--- src/rtl/avr_pkg.sv ---
// Shared definitions for the AVR core: fetch FSM encoding, default PC width and
// the opcode patterns that mark a 32-bit (two-word) instruction.
package avr_pkg;

  localparam int unsigned PC_W_DFLT = 9;

  localparam logic [15:0] NOP = 16'h0000;

  // LDS/STS: fixed top seven bits, low nibble zero.
  localparam logic [15:0] LDS_STS_MASK = 16'hFE0F;
  localparam logic [15:0] LDS_MATCH    = 16'h9000;
  localparam logic [15:0] STS_MATCH    = 16'h9200;
  // JMP/CALL: fixed top seven bits, bits 3:2 set, bit 1 selects JMP vs CALL.
  localparam logic [15:0] JMP_CALL_MASK  = 16'hFE0C;
  localparam logic [15:0] JMP_CALL_MATCH = 16'h940C;

  typedef enum logic [1:0] {
    StFill0,
    StFill1,
    StRun,
    StWord2
  } fetch_state_e;

endpackage

--- src/rtl/avr_insn_len.sv ---
// Flags a 16-bit opcode whose instruction continues into a second word.
module avr_insn_len
  import avr_pkg::*;
(
  input  logic [15:0] i_word,
  output logic        o_is2word
);

  always_comb begin
    o_is2word = ((i_word & LDS_STS_MASK) == LDS_MATCH) ||
                ((i_word & LDS_STS_MASK) == STS_MATCH) ||
                ((i_word & JMP_CALL_MASK) == JMP_CALL_MATCH);
  end

endmodule

--- src/rtl/avr_fetch_ctrl.sv ---
// Instruction fetch sequencer: owns the PC, streams words from a synchronous ROM,
// assembles two-word opcodes and handles jumps/skips with a fixed 2-cycle bubble.
module avr_fetch_ctrl
  import avr_pkg::*;
#(
  parameter int unsigned PC_W    = PC_W_DFLT,
  parameter int unsigned RST_VEC = 0
) (
  input  logic            CLK,
  input  logic            RST,
  output logic [PC_W-1:0] pm_addr,
  output logic            pm_en,
  input  logic [15:0]     pm_data,
  output logic [15:0]     instr,
  output logic [15:0]     op2,
  output logic            instr_valid,
  output logic [PC_W-1:0] pc,
  input  logic            stall,
  input  logic            jmp_req,
  input  logic [PC_W-1:0] jmp_target,
  input  logic            rjmp_req,
  input  logic [11:0]     rjmp_off,
  input  logic            skip_req
);

  fetch_state_e    r_state;
  logic [PC_W-1:0] r_pm_addr;
  logic [PC_W-1:0] r_pc;
  logic [15:0]     r_instr;
  logic [15:0]     r_op2;
  logic            r_valid;

  logic            w_data_2w;
  logic            w_instr_2w;
  logic [PC_W-1:0] w_npc;
  logic [PC_W-1:0] w_target;
  logic [31:0]     w_off32;
  logic            w_redirect;
  logic            w_unused_off;

  avr_insn_len u_len_data (
    .i_word    (pm_data),
    .o_is2word (w_data_2w)
  );

  avr_insn_len u_len_instr (
    .i_word    (r_instr),
    .o_is2word (w_instr_2w)
  );

  assign w_npc   = r_pc + (w_instr_2w ? PC_W'(2) : PC_W'(1));
  assign w_off32 = {{20{rjmp_off[11]}}, rjmp_off};
  // Offset bits beyond the PC width vanish under modulo-2^PC_W arithmetic.
  assign w_unused_off = ^w_off32[31:PC_W];

  always_comb begin
    w_target = jmp_target;
    if (!jmp_req) begin
      if (rjmp_req) begin
        w_target = w_npc + w_off32[PC_W-1:0];
      end else begin
        // In RUN the ROM is already presenting mem[npc], so its size is known here.
        w_target = w_npc + PC_W'(1) + {{(PC_W-1){1'b0}}, w_data_2w};
      end
    end
  end

  assign w_redirect = (r_state == StRun) && r_valid && (jmp_req || rjmp_req || skip_req);

  always_ff @(posedge CLK or posedge RST) begin
    if (RST) begin
      r_state   <= StFill0;
      r_pm_addr <= PC_W'(RST_VEC);
      r_pc      <= PC_W'(RST_VEC);
      r_instr   <= NOP;
      r_op2     <= 16'h0000;
      r_valid   <= 1'b0;
    end else if (!stall) begin
      unique case (r_state)
        StFill0: begin
          r_state   <= StFill1;
          r_pm_addr <= r_pm_addr + PC_W'(1);
        end
        StFill1, StRun: begin
          if (w_redirect) begin
            r_state   <= StFill0;
            r_pm_addr <= w_target;
            r_valid   <= 1'b0;
          end else begin
            r_instr   <= pm_data;
            r_op2     <= 16'h0000;
            // In FILL1 the word on pm_data was fetched from the address before pm_addr.
            r_pc      <= (r_state == StFill1) ? (r_pm_addr - PC_W'(1)) : w_npc;
            r_valid   <= !w_data_2w;
            r_state   <= w_data_2w ? StWord2 : StRun;
            r_pm_addr <= r_pm_addr + PC_W'(1);
          end
        end
        StWord2: begin
          r_op2     <= pm_data;
          r_valid   <= 1'b1;
          r_state   <= StRun;
          r_pm_addr <= r_pm_addr + PC_W'(1);
        end
        default: r_state <= StFill0;
      endcase
    end
  end

  assign pm_en       = !RST && !stall;
  assign pm_addr     = r_pm_addr;
  assign pc          = r_pc;
  assign instr       = r_instr;
  assign op2         = r_op2;
  assign instr_valid = r_valid;

endmodule

--- config.mk ---
export PLATFORM = asap7
export DESIGN_NAME = avr_fetch_ctrl
export DESIGN_NICKNAME = d
export VERILOG_FILES = /design/src/rtl/avr_pkg.sv /design/src/rtl/avr_insn_len.sv /design/src/rtl/avr_fetch_ctrl.sv
export SDC_FILE = /design/constraint.sdc
export NUM_CORES = 1
export LEC_CHECK = 0
export BUFFER_PORTS_ARGS = -buffer_cell BUFx2_ASAP7_75t_R
export CAP_MARGIN = 20
export CORE_MARGIN = 1
export CORE_UTILIZATION = 61
export CORNER = BC
export CTS_CLUSTER_SIZE = 20
export DETAILED_ROUTE_END_ITERATION = 8
export GPL_TIMING_DRIVEN = 0
export PLACE_DENSITY = 0.88
export SETUP_SLACK_MARGIN = 40.0
export SYNTH_ARGS = -nofsm -noshare
export SYNTH_HDL_FRONTEND = slang
export SYNTH_SLANG_ARGS = --single-unit
--- constraint.sdc ---
# times in ps, capacitances in fF
create_clock -name CLK -period 1030 [get_ports CLK]
set_input_delay 0 -clock CLK [delete_from_list [all_inputs] [get_ports CLK]]
set_output_delay 0 -clock CLK [all_outputs]
set_load 5 [all_outputs]
==> key figures, run 1 <==
Finish
  • Post-layout nets: 724
  • Layout cell share with drive strength beyond 1: 47.28%
  • Post-route insts no fill: 749
  • Antenna diode count: 0
  • Most frequent cells in the layout: BUFx2 (194), INVx1 (72), DFFASRHQNx1 (53), TIEHIx1 (53), AO21x1 (42)
  • Commonest non-fill, non-tap cell in the layout: BUFx2
  • FILL cells: between 400 and 500
  • Synth-to-Final Area Change: 29.80%

Drt
  • Routed WL: 1538 um
  • 1st-iter DRT viols: 135
  • Routed vias/inst: 7.072
  • ANT nets after route: 0
  • Via count: approximately 5300
  • WL per Instance: slightly above 2 um
  • DRT Pass-1 Iters: 4
  • Drt drc: 0

Clock tree
  • Post-CTS repair timing setup buffer count: 0
  • H-Tree Depth: 2
  • CTS tree: built
  • CTS buffer count: 5
  • Clock sink total: 53
  • Root Driver: BUFx2
  • Post_cts resized: 0
  • Skew-Pair Late Insertion Delay: 46 ps
  • Clk slew on worst S/H paths: between 30 and 40 ps
  • Clk buf depth: 2

Worst setup path
  • Worst path arrival time: 481 ps
  • CP Launch Type: flip-flop
  • CP max stage cell: DFFASRHQNx1
  • CP delay by family, top: simple AND/OR/NAND/NOR gates
  • CP Cell Sequence: AND5x1 -> AO31x2 -> AOI21x1 -> BUFx6f -> XNOR2x1 -> INVx1 -> FAx1 -> FAx1 -> AND3x1 -> OR5x1 -> OA211x2 -> AND2x2 -> XNOR2x1 -> AOI211x1 -> AO21x1 -> BUFx2 -> AOI21x1 -> BUFx2
  • Reg2reg setup slack: 583 ps
  • Reg-to-Reg End: pm_addr[5]
  • Worst-case reg-to-reg path depth: 18
  • CP Capture Type: flip-flop
  • Worst path bufs/invs: 4
  • Data required, critical path: 1064 ps
  • Max incr delay on CP: 57 ps
  • Critical setup path kind: flip-flop to flip-flop
  • FF-to-FF Start: instr[3]
  • CP max FO: 10

Outcome
  • Outcome: finished, final reports clean

Timing
  • Slew @ Worst Pin: 92.18 ps
  • Final worst-path cycle share: 43.44%
  • Post-route minimum period: 447.4 ps
  • Max Freq: roughly 2200 MHz
  • Slew headroom: 71.20%
  • Setup WS post-layout: 582.6 ps
  • Clock Skew: 6.423 ps
  • Final setup fails: 0
  • Final hold vios: 0
  • Slew Viols, Final: 0
  • Unrepaired setup endpoints after global routing: false
  • Final TNS setup: 0 ps

Worst hold path
  • Worst Hold Class: input port to flip-flop
  • Hold path start: pm_data[5]
  • Worst hold stages: 5
  • Worst Hold End: op2[5]

Floorplanning
  • Die X-Extent: 11.77 um
  • Number of I/O pins: between 90 and 100
  • Die height: 11.77 um
  • Starting density of the core: 63.44%
  • Core Area: 91.85 um^2
  • Std-Cell Rows: 35
  • Die footprint: 138.6 um^2

Logic synthesis
  • Netlist Area Pre-Place: slightly below 60 um^2
  • Sequential element share of the synthesized area: 34.48%
  • Yosys warning count: 1
  • Post-synthesis area per instance: 0.1278 um^2
  • Synthesized instance count: 456
  • Yosys reg bits: 53
  • Yosys cell types: 35

Pwr
  • IR drop worst, VDD: 3.002 mV
  • Pwr Total: 635.7 uW
  • Pwr/cell area: roughly 8400 nW/um^2
  • Pleak: 40.67 nW

Global route
  • Grt total ovfl: 0
  • Pin count of the biggest net entering global routing: 23
  • First-pass GRT wire length: 2435 um
  • Vias in the first global route: 5132
  • Total GRT Usage: around 14%

Place
  • PortBufs: 88
  • Dpl cells: 668
  • GP Congestion: 0.5723
  • Dpl ws: 594.9 ps
  • Hpwl dp: 1062 um

Run
  • Max-cap check violation count: 0
## cell type report
cell class                 instances  area [um^2]  area share, %
multi-input combinational        298        32.63          43.14
timing repair buffer             163        12.26          16.21
inverter                          75        3.324          4.395
clock buffer                       6       0.5978         0.7903
clock inverter                     2       0.1895         0.2506
tap                               70        2.041          2.699
buffer                            29        2.187          2.891
sequential                        53        20.09          26.56
tie                               53        2.318          3.065
## registers in the layout, summed over array words and instances (netlist names)
| name | cells |
|---|---|
| instr_valid | 1 |
| pc | 9 |
| op2 | 16 |
| instr | 16 |
| r_state | 2 |
| pm_addr | 9 |
## cells by family after synthesis
| kind of cell | count (synthesis) | share of synthesized area [%] |
|---|---|---|
| xor gates and xnor gates | 25 | 6.980 |
| and+or+nand+nor | 123 | 19.69 |
| AOI/OAI and AO/OA | 145 | 27.82 |
| DFF | 53 | 34.48 |
| adders and majority gates | 5 | 1.501 |
| buffers and inverters | 104 | 9.457 |
| other | 1 | 0.07506 |
## routing by layer
| metal | wire (um) | share of wire [%] | vias to the layer above | global-route usage (%) |
|---|---|---|---|---|
| M7 | 0 | 0 | - | 0 |
| M5 | 54 | 3.5 | 0 | 2.935 |
| M3 | 844 | 55 | 469 | 32.28 |
| M4 | 199 | 13 | 74 | 3.800 |
| M2 | 439 | 29 | 2812 | 26.33 |
| M1 | - | - | 1942 | - |
| M6 | 0 | 0 | 0 | 0 |
## worst reg2reg max path, stage delays in order, from the launching register on
cell and delay [ps]:
DFFASRHQNx1 57, AND5x1 34, AO31x2 22, AOI21x1 11, BUFx6f 20, XNOR2x1 23
INVx1 18, FAx1 25, FAx1 44, AND3x1 25, OR5x1 31, OA211x2 29
AND2x2 16, XNOR2x1 10, AOI211x1 15, AO21x1 18, BUFx2 14, AOI21x1 8
BUFx2 14
## metrics by stage
stage                     cell area, um^2  utilization, %  hold WS [ps]
final                               75.64           82.35        0.6271
after global routing                75.64           82.35        0.6131
after CTS                           75.35           82.03        0.1473
after detailed placement            69.53           75.70         14.79
after global placement              69.01           75.13         14.71
after floorplan                     60.55               -         1.948
## power by group
part	leakage (nW)	switching [mW]	total, mW	internal (mW)
Clock	0.593	0.0277	0.0428	0.0151
Sequential	6.16	0.0227	0.144	0.121
Combinational	33.9	0.239	0.449	0.210
## cells in the mapped netlist
cell type    instances  share of area (%)
OR5x1                6                1.2
AO22x1              18                4.1
BUFx6f               1               0.25
OR4x1               10                1.8
AO211x2              1               0.40
INVx2                3               0.30
AND2x2              10                1.5
FAx1                 3                1.1
OA221x2              1               0.40
AND3x1              14                2.1
AO21x2               2               0.35
AND4x1               9                1.6
XNOR2x2             17                4.7
OR3x1               10                1.5
NOR3x1               2               0.55
AOI21x1             10                2.0
OAI21x1              5                1.0
AO32x1               3               0.60
BUFx2               28                3.5
NAND2x1             16                2.4
XOR2x2               4                1.1
XNOR2x1              4                1.2
AO21x1              42                6.3
TIEHIx1              1              0.075
OR2x2               25                3.8
AO221x1              3               0.75
MAJx2                2               0.45
OA21x2              34                6.0
OA211x2             20                4.0
AOI211x1             4                1.2
AO31x2               2               0.80
NOR2x1              17                2.6
DFFASRHQNx1         53                 34
INVx1               72                5.4
AND5x1               4               0.80
## worst max path at each step
stage / from / end / slack, ps / cells past startpoint
2_1_floorplan: instr[3] / pm_addr[7] / 618 / 16
3_3_place_gp: instr[3] / pm_addr[7] / 598 / 16
3_5_place_dp: instr[3] / pm_addr[7] / 595 / 16
4_1_cts: instr[3] / pm_addr[5] / 588 / 18
5_1_grt: instr[3] / pm_addr[5] / 568 / 18
6_report: instr[3] / pm_addr[5] / 583 / 18
## what timing repair did
action / CTS / global route
hold buffers: 69 / 4
endpoints found under the setup margin: 0 / 0
hold endpoints to repair: 54 / 4
Power figures use the tool's default switching activity.
==> run 2, diff against run 1 <==
Settings changed: ABC_AREA from default to 1, CORE_UTILIZATION 61 to 56, PLACE_DENSITY 0.88 to 0.82.
Clock period 1030 ps to 430 ps, I/O delays scaled along.
==> run 2 against run 1 <==
  * Worst hold slack improved by 0.66 ps
  * Sequential power increased by 150%
  * Sequential share of layout area decreased by 0.092 points
  * Register-to-register slack got worse by 520 ps
  * Clock skew increased by 0.84 ps
  * Power increased by 120%
  * Synthesized cell count decreased by 2.0%
  * Combinational power increased by 110%
  * Maximum frequency increased by 20%
  * Sequential cell count unchanged
  * Die area increased by 6.3%
==> key figures, run 2 <==
Outcome
  • Outcome: finished, final reports clean (unchanged)

Logic synthesis
  • Sequential element share of the synthesized area: 34.90% (was 34.48%)
  • Yosys reg bits: 53 (unchanged)
  • Commonest cells post-synth: INVx1 (78), DFFASRHQNx1 (53), AO21x1 (48) (was INVx1 (72), DFFASRHQNx1 (53), AO21x1 (42))
  • Synthesized instance count: 447 (was 456)
  • Area leader, netlist: DFFASRHQNx1 (unchanged)
  • Yosys warning count: 1 (unchanged)
  • Most common cell in the netlist: INVx1 (unchanged)
  • Asr flop ratio synth: 100.0% (unchanged)
  • Top_reg_cell synth: DFFASRHQNx1 (unchanged)
  • Yosys cell types: 37 (was 35)
  • Area contributors post-synth: DFFASRHQNx1 (35%), AO21x1 (7.3%), INVx1 (5.9%) (was DFFASRHQNx1 (34%), AO21x1 (6.3%), OA21x2 (6.0%))
  • Post-synthesis area per instance: 0.1288 um^2 (was 0.1278 um^2)
  • Synth top area share: 34.90% (was 34.48%)
  • Netlist Area Pre-Place: 57.56 um^2 (was 58.28 um^2)

Timing
  • Slew headroom: 56.61% (was 71.20%)
  • Max Freq: 2687 MHz (was 2235 MHz)
  • Post-route minimum period: 372.2 ps (was 447.4 ps)
  • Clock Skew: 7.263 ps (was 6.423 ps)
  • Final setup fails: 0 (unchanged)
  • Final TNS setup: 0 ps (unchanged)
  • Setup WS post-layout: 57.85 ps (was 582.6 ps)
  • Slew Viols, Final: 0 (unchanged)
  • Final hold vios: 0 (unchanged)
  • Final worst-path cycle share: 86.55% (was 43.44%)
  • Slew @ Worst Pin: 138.9 ps (was 92.18 ps)
  • Unrepaired setup endpoints after global routing: false (unchanged)

Drt
  • WL per Instance: 1.859 um (was 2.053 um)
  • Wire length on M2: 465 um (was 439 um)
  • Drt drc: 0 (unchanged)
  • M3 wire len: 715 um (was 844 um)
  • ANT nets after route: 0 (unchanged)
  • Routed WL: 1407 um (was 1538 um)
  • Routed vias/inst: 6.452 (was 7.072)
  • M4 WL post-DR: 174 um (was 199 um)
  • Via count: 4884 (was 5297)
  • 1st-iter DRT viols: 113 (was 135)
  • DRT Pass-1 Iters: 4 (unchanged)

Finish
  • Most frequent cells in the layout: BUFx2 (190), INVx1 (78), DFFASRHQNx1 (53), TIEHIx1 (53), AO21x1 (48) (was BUFx2 (194), INVx1 (72), DFFASRHQNx1 (53), TIEHIx1 (53), AO21x1 (42))
  • Reg area: 20.09 um^2 (unchanged)
  • Footprint of the multi-input gates: 31.68 um^2 (was 32.63 um^2)
  • Antenna diode count: 0 (unchanged)
  • Post-route insts no fill: 757 (was 749)
  • Layout cell share with drive strength beyond 1: 41.14% (was 47.28%)
  • Commonest non-fill, non-tap cell in the layout: BUFx2 (unchanged)
  • Post-layout nets: 728 (was 724)
  • FILL cells: 495 (was 401)
  • Synth-to-Final Area Change: 31.86% (was 29.80%)

Clock tree
  • Clk slew on worst S/H paths: 39 ps (about the same)
  • Clock sink total: 53 (unchanged)
  • Skew-Pair Late Insertion Delay: 46 ps (about the same)
  • Root Driver: BUFx2 (unchanged)
  • CTS tree: built (unchanged)
  • CTS buffer count: 5 (unchanged)
  • Post_cts resized: 0 (unchanged)
  • Clk buf depth: 2 (unchanged)
  • H-Tree Depth: 2 (unchanged)

Place
  • Dpl ws: 69.22 ps (was 594.9 ps)
  • Hpwl dp: 1016 um (was 1062 um)
  • GP Congestion: 0.5574 (was 0.5723)
  • Dpl cells: 665 (was 668)
  • PortBufs: 90 (was 88)

Worst setup path
  • CP max stage cell: DFFASRHQNx1 (unchanged)
  • CP Cell Sequence: NOR2x1 -> AOI21x1 -> NOR2x1 -> AOI21x1 -> XOR2x2 -> FAx1 -> FAx1 -> FAx1 -> INVx1 -> NAND3x1 -> AOI21x1 -> XOR2x2 -> NOR2x1 -> OAI21x1 -> BUFx2 -> AOI22x1 (was AND5x1 -> AO31x2 -> AOI21x1 -> BUFx6f -> XNOR2x1 -> INVx1 -> FAx1 -> FAx1 -> AND3x1 -> OR5x1 -> OA211x2 -> AND2x2 -> XNOR2x1 -> AOI211x1 -> AO21x1 -> BUFx2 -> AOI21x1 -> BUFx2)
  • Worst path bufs/invs: 2 (was 4)
  • Max incr delay on CP: 63 ps (was 57 ps)
  • Critical setup path kind: flip-flop to flip-flop (unchanged)
  • Reg-to-Reg End: pm_addr[6] (was pm_addr[5])
  • Worst path arrival time: 402 ps (was 481 ps)
  • Reg2reg setup slack: 58 ps (was 583 ps)
  • CP delay by family, top: adder cells (was simple AND/OR/NAND/NOR gates)
  • CP Capture Type: flip-flop (unchanged)
  • FF-to-FF Start: instr[10] (was instr[3])
  • CP Launch Type: flip-flop (unchanged)
  • CP max FO: 4 (was 10)
  • Worst-case reg-to-reg path depth: 16 (was 18)
  • Data required, critical path: 460 ps (was 1064 ps)

Global route
  • Total GRT Usage: 11.77% (was 13.57%)
  • First-pass GRT wire length: 2270 um (was 2435 um)
  • Vias in the first global route: 4767 (was 5132)
  • Grt total ovfl: 0 (unchanged)
  • Pin count of the biggest net entering global routing: 23 (unchanged)

Worst hold path
  • Worst hold stages: 5 (unchanged)
  • Worst Hold End: instr[15] (was op2[5])
  • Worst Hold Class: input port to flip-flop (unchanged)
  • Hold path start: pm_data[15] (was pm_data[5])

Floorplanning
  • Die height: 12.14 um (was 11.77 um)
  • Die X-Extent: 12.14 um (was 11.77 um)
  • Starting density of the core: 57.06% (was 63.44%)
  • Std-Cell Rows: 37 (was 35)
  • Die footprint: 147.3 um^2 (was 138.6 um^2)
  • Number of I/O pins: 95 (unchanged)
  • Core Area: 100.9 um^2 (was 91.85 um^2)

Pwr
  • Pwr/cell area: 18600 nW/um^2 (was 8404 nW/um^2)
  • IR drop worst, VDD: 6.318 mV (was 3.002 mV)
  • Pwr Total: 1.412 mW (was 635.7 uW)
  • Pleak: 38.86 nW (was 40.67 nW)

Run
  • Max-cap check violation count: 0 (unchanged)
## run 2: changes by cell type in the layout (fill, tap and decap cells not counted), sizes merged, moves of 10 or more
cell,previous run,this run
AND3,14,29
OA211,20,0
XNOR2,21,1
OAI21,5,26
NOR2,17,38
OR4,10,0
OR2,25,0
OA21,34,24
INV,77,92
NAND2,16,30
XOR2,4,16
## run 2: cell families (layout without fill, tap and decap cells)
group / Yosys count / after routing / share of synthesized area, %
adders and majority gates: 3 / 3 / 1.064
AOI/OAI and AO/OA: 142 / 142 / 26.75
buffers and inverters: 107 / 291 / 9.980
other: 1 / 53 / 0.07599
and+or+nand+nor: 124 / 124 / 22.44
DFF: 53 / 53 / 34.90
xor gates and xnor gates: 17 / 17 / 4.787
## run 2: report_power, final
part	switching, mW	internal [mW]	total (mW)	leakage (nW)
logic	0.567	0.388	0.955	32.3
registers	0.0730	0.285	0.358	6.04
clock network	0.0617	0.0370	0.0987	0.571
## run 2: per-layer routing
layer  share of wire [%]  GRT usage [%]
M7                     0              0
M6                     0              0
M5                   3.7          3.002
M4                    12          3.386
M3                    51          25.24
M2                    33          25.70
## run 2: tightest hold or removal path, delay by kind of cell
| kind | cells | cell delay, ps |
|---|---|---|
| buffers and inverters | 3 | 38 |
| AND/OR/NAND/NOR | 1 | 13 |
| AO/OA/AOI/OAI | 1 | 13 |
## run 2: layout make-up
cell class | count | share of cell area, %
well taps | 74 | 2.843
clock buffers | 7 | 0.8836
plain buffers | 16 | 1.921
flip-flops and latches | 53 | 26.47
multi-input cells | 286 | 41.74
inverters | 91 | 5.647
repair buffers | 176 | 17.31
clock inverters | 1 | 0.1345
tie cells | 53 | 3.054
## run 2: worst max path at each step
stage | end | slack, ps | startpoint | depth (start not counted)
after detailed placement | pm_addr[6] | 69 | instr[10] | 15
after global placement | pm_addr[6] | 73 | instr[10] | 15
after CTS | pm_addr[6] | 50 | instr[10] | 16
after global routing | pm_addr[6] | 45 | instr[10] | 16
final | pm_addr[6] | 58 | instr[10] | 16
after floorplan | pm_addr[6] | 84 | instr[9] | 16
## run 2: per-stage QoR
step           hold WS, ps  instance area [um^2]  utilization, %
2_1_floorplan        3.751                 59.84               -
3_3_place_gp         16.29                 68.56           67.96
3_5_place_dp         16.63                 68.99           68.39
4_1_cts              1.499                 75.82           75.16
5_1_grt             0.2576                 75.90           75.24
6_report             1.287                 75.90           75.24
## run 2: repair_timing
action	in CTS	in global routing
hold buffers	83	0
setup endpoints to repair	0	2
setup buffers	0	1
hold endpoints to repair	64	0
==> run 3, diff against run 2 <==
Settings changed: GPL_TIMING_DRIVEN 0 to default.
==> run 3 against run 2 <==
  * Die area is the same
  * First-iteration DRC count decreased by 42%
  * Global-route usage fell by 0.66 points
  * Non-clock buffer count down 7
  * Worst setup slack worse by 0.77 ps
  * Critical endpoint is now pm_addr[8]
  * Sequential power rose by 3%
  * Maximum frequency fell by 0.21%
  * Final cell count shrank 0.92%
  * Register-to-register slack is essentially flat
==> key figures, run 3 (same netlist as run 2, synthesis figures left out) <==
Clock tree
  • CTS buffer count: 5 (unchanged)
  • H-Tree Depth: 2 (unchanged)
  • Clk buf depth: 2 (unchanged)
  • Skew-Pair Late Insertion Delay: 47 ps (was 46 ps)
  • Clock sink total: 53 (unchanged)
  • CTS tree: built (unchanged)
  • Root Driver: BUFx2 (unchanged)
  • Clk slew on worst S/H paths: 39 ps (about the same)
  • Post_cts resized: 0 (unchanged)

Pwr
  • IR drop worst, VDD: 5.922 mV (was 6.318 mV)
  • Pleak: 37.74 nW (was 38.86 nW)
  • Pwr/cell area: 18570 nW/um^2 (was 18600 nW/um^2)

Worst setup path
  • Max incr delay on CP: 51 ps (was 63 ps)
  • CP Capture Type: flip-flop (unchanged)
  • Worst path bufs/invs: 4 (was 2)
  • CP Cell Sequence: BUFx3 -> NAND2x2 -> OAI21x1 -> NAND3x1 -> AOI21x1 -> XOR2x2 -> FAx1 -> FAx1 -> INVx1 -> NAND3x1 -> AOI21x1 -> AOI21x1 -> OAI21x1 -> OAI21x1 -> NAND2x1 -> BUFx2 -> AOI21x1 -> BUFx2 (was NOR2x1 -> AOI21x1 -> NOR2x1 -> AOI21x1 -> XOR2x2 -> FAx1 -> FAx1 -> FAx1 -> INVx1 -> NAND3x1 -> AOI21x1 -> XOR2x2 -> NOR2x1 -> OAI21x1 -> BUFx2 -> AOI22x1)
  • Data required, critical path: 463 ps (was 460 ps)
  • CP delay by family, top: compound AO/OA/AOI/OAI gates (was adder cells)
  • CP Launch Type: flip-flop (unchanged)
  • CP max FO: 5 (was 4)
  • CP max stage cell: DFFASRHQNx1 (unchanged)
  • Critical setup path kind: flip-flop to flip-flop (unchanged)
  • Crit path top cell by count: AOI21x1
  • Worst path arrival time: 406 ps (was 402 ps)

Drt
  • M4 WL post-DR: 153 um (was 174 um)
  • ANT nets after route: 0 (unchanged)
  • WL per Instance: 1.771 um (was 1.859 um)
  • Wire length on M2: 443 um (was 465 um)
  • Routed vias/inst: 6.285 (was 6.452)
  • Via count: 4714 (was 4884)
  • Drt drc: 0 (unchanged)
  • 1st-iter DRT viols: 66 (was 113)
  • Routed WL: 1328 um (was 1407 um)
  • DRT Pass-1 Iters: 4 (unchanged)
  • M3 wire len: 680 um (was 715 um)

Timing
  • Final hold vios: 0 (unchanged)
  • Final worst-path cycle share: 86.73% (was 86.55%)
  • Slew Viols, Final: 0 (unchanged)
  • Clock Skew: 5.937 ps (was 7.263 ps)
  • Max Freq: 2682 MHz (was 2687 MHz)
  • Final setup fails: 0 (unchanged)
  • Worst hold slack: 1.031 ps (was 1.287 ps)
  • Post-route minimum period: 372.9 ps (was 372.2 ps)
  • Slew @ Worst Pin: 138.2 ps (was 138.9 ps)
  • Final TNS setup: 0 ps (unchanged)
  • Slew headroom: 56.81% (was 56.61%)
  • Unrepaired setup endpoints after global routing: false (unchanged)

Worst hold path
  • Worst Hold Class: input port to flip-flop (unchanged)

Floorplanning
  • Number of I/O pins: 95 (unchanged)
  • Starting density of the core: 57.06% (unchanged)
  • Die footprint: 147.3 um^2 (unchanged)
  • Die X-Extent: 12.14 um (unchanged)
  • Die height: 12.14 um (unchanged)
  • Core Area: 100.9 um^2 (unchanged)
  • Std-Cell Rows: 37 (unchanged)

Global route
  • Grt total ovfl: 0 (unchanged)
  • Vias in the first global route: 4614 (was 4767)
  • Total GRT Usage: 11.11% (was 11.77%)
  • M2 Use GR: 24.43% (was 25.70%)
  • M4 usage: 3.010% (was 3.386%)
  • M3 usage: 23.67% (was 25.24%)
  • Most used routing layer: M2 (unchanged)
  • First-pass GRT wire length: 2152 um (was 2270 um)
  • Pin count of the biggest net entering global routing: 54 (was 23)

Finish
  • Post-route insts no fill: 750 (was 757)
  • Synth-to-Final Area Change: 29.86% (was 31.86%)
  • Post-layout nets: 721 (was 728)
  • Final core utilization: 74.10% (was 75.24%)
  • Commonest non-fill, non-tap cell in the layout: BUFx2 (unchanged)
  • Footprint of the multi-input gates: 31.68 um^2 (unchanged)
  • Antenna diode count: 0 (unchanged)
  • Most frequent cells in the layout: BUFx2 (183), INVx1 (78), DFFASRHQNx1 (53), TIEHIx1 (53), AO21x1 (48) (was BUFx2 (190), INVx1 (78), DFFASRHQNx1 (53), TIEHIx1 (53), AO21x1 (48))
  • Reg area: 20.09 um^2 (unchanged)
  • Final instance area: 74.75 um^2 (was 75.90 um^2)
  • FILL cells: 493 (was 495)
  • Layout cell share with drive strength beyond 1: 40.53% (was 41.14%)

Run
  • Max-cap check violation count: 0 (unchanged)

Place
  • DP Area: 67.35 um^2 (was 68.99 um^2)
  • Dpl cells: 650 (was 665)
  • Hpwl dp: 952 um (was 1016 um)
  • GP Congestion: 0.5462 (was 0.5574)
  • PortBufs: 91 (was 90)

Outcome
  • Outcome: finished, final reports clean (unchanged)
[run 3: changes by cell type in the layout (fill, tap and decap cells not counted), sizes merged]
cell / before / now
BUF: 199 / 190
INV: 92 / 94
[run 3: timing repair]
action | in CTS | in global routing
hold buffers | 85 | 2
endpoints found under the hold margin | 96 | 2
endpoints found under the setup margin | 0 | 2
setup buffers | 0 | 5
[run 3: where the power goes]
part	switching, mW	internal [mW]	total [mW]
registers	0.0821	0.285	0.367
clock network	0.0644	0.0214	0.0858
logic	0.550	0.385	0.936
total	0.697	0.692	1.39
[run 3: area by class of cell]
class,instances,share of cell area (%)
clock inverters,3,0.3511
clock buffers,5,0.4876
tie cells,53,3.101
inverters,91,5.734
flip-flops and latches,53,26.88
multi-input cells,286,42.38
well taps,74,2.887
repair buffers,185,18.18
[run 3: worst paths after layout]
path                       cells past startpoint         end        from  slack (ps)
min in group asynchronous                      5      op2[6]         RST          11
max in group asynchronous                      5       pc[0]         RST         389
setup / recovery                              18  pm_addr[8]   instr[10]          57
setup reg to reg                              18  pm_addr[8]   instr[10]          57
hold reg to reg                                1       pc[8]       pc[8]          41
hold / removal                                 5    instr[2]  pm_data[2]           1
[run 3: tightest hold or removal path: stages]
cell,delay [ps]
BUFx2,10
BUFx2,15
BUFx2,15
AND3x1,11
AO21x1,12
[run 3: stage by stage]
stage | total power [mW] | setup slack, ps
3_5_place_dp | 1.246 | 70.03
6_report | 1.389 | 57.08
2_1_floorplan | 1.103 | 84.14
5_1_grt | 1.436 | 42.07
3_3_place_gp | 1.236 | 73.42
4_1_cts | 1.368 | 44.38
[run 3: routing by layer]
layer	vias up	part of all wire (%)
M1	1838	-
M2	2490	33
M3	329	51
M4	55	12
M5	2	3.8
M6	0	0
M7	-	0
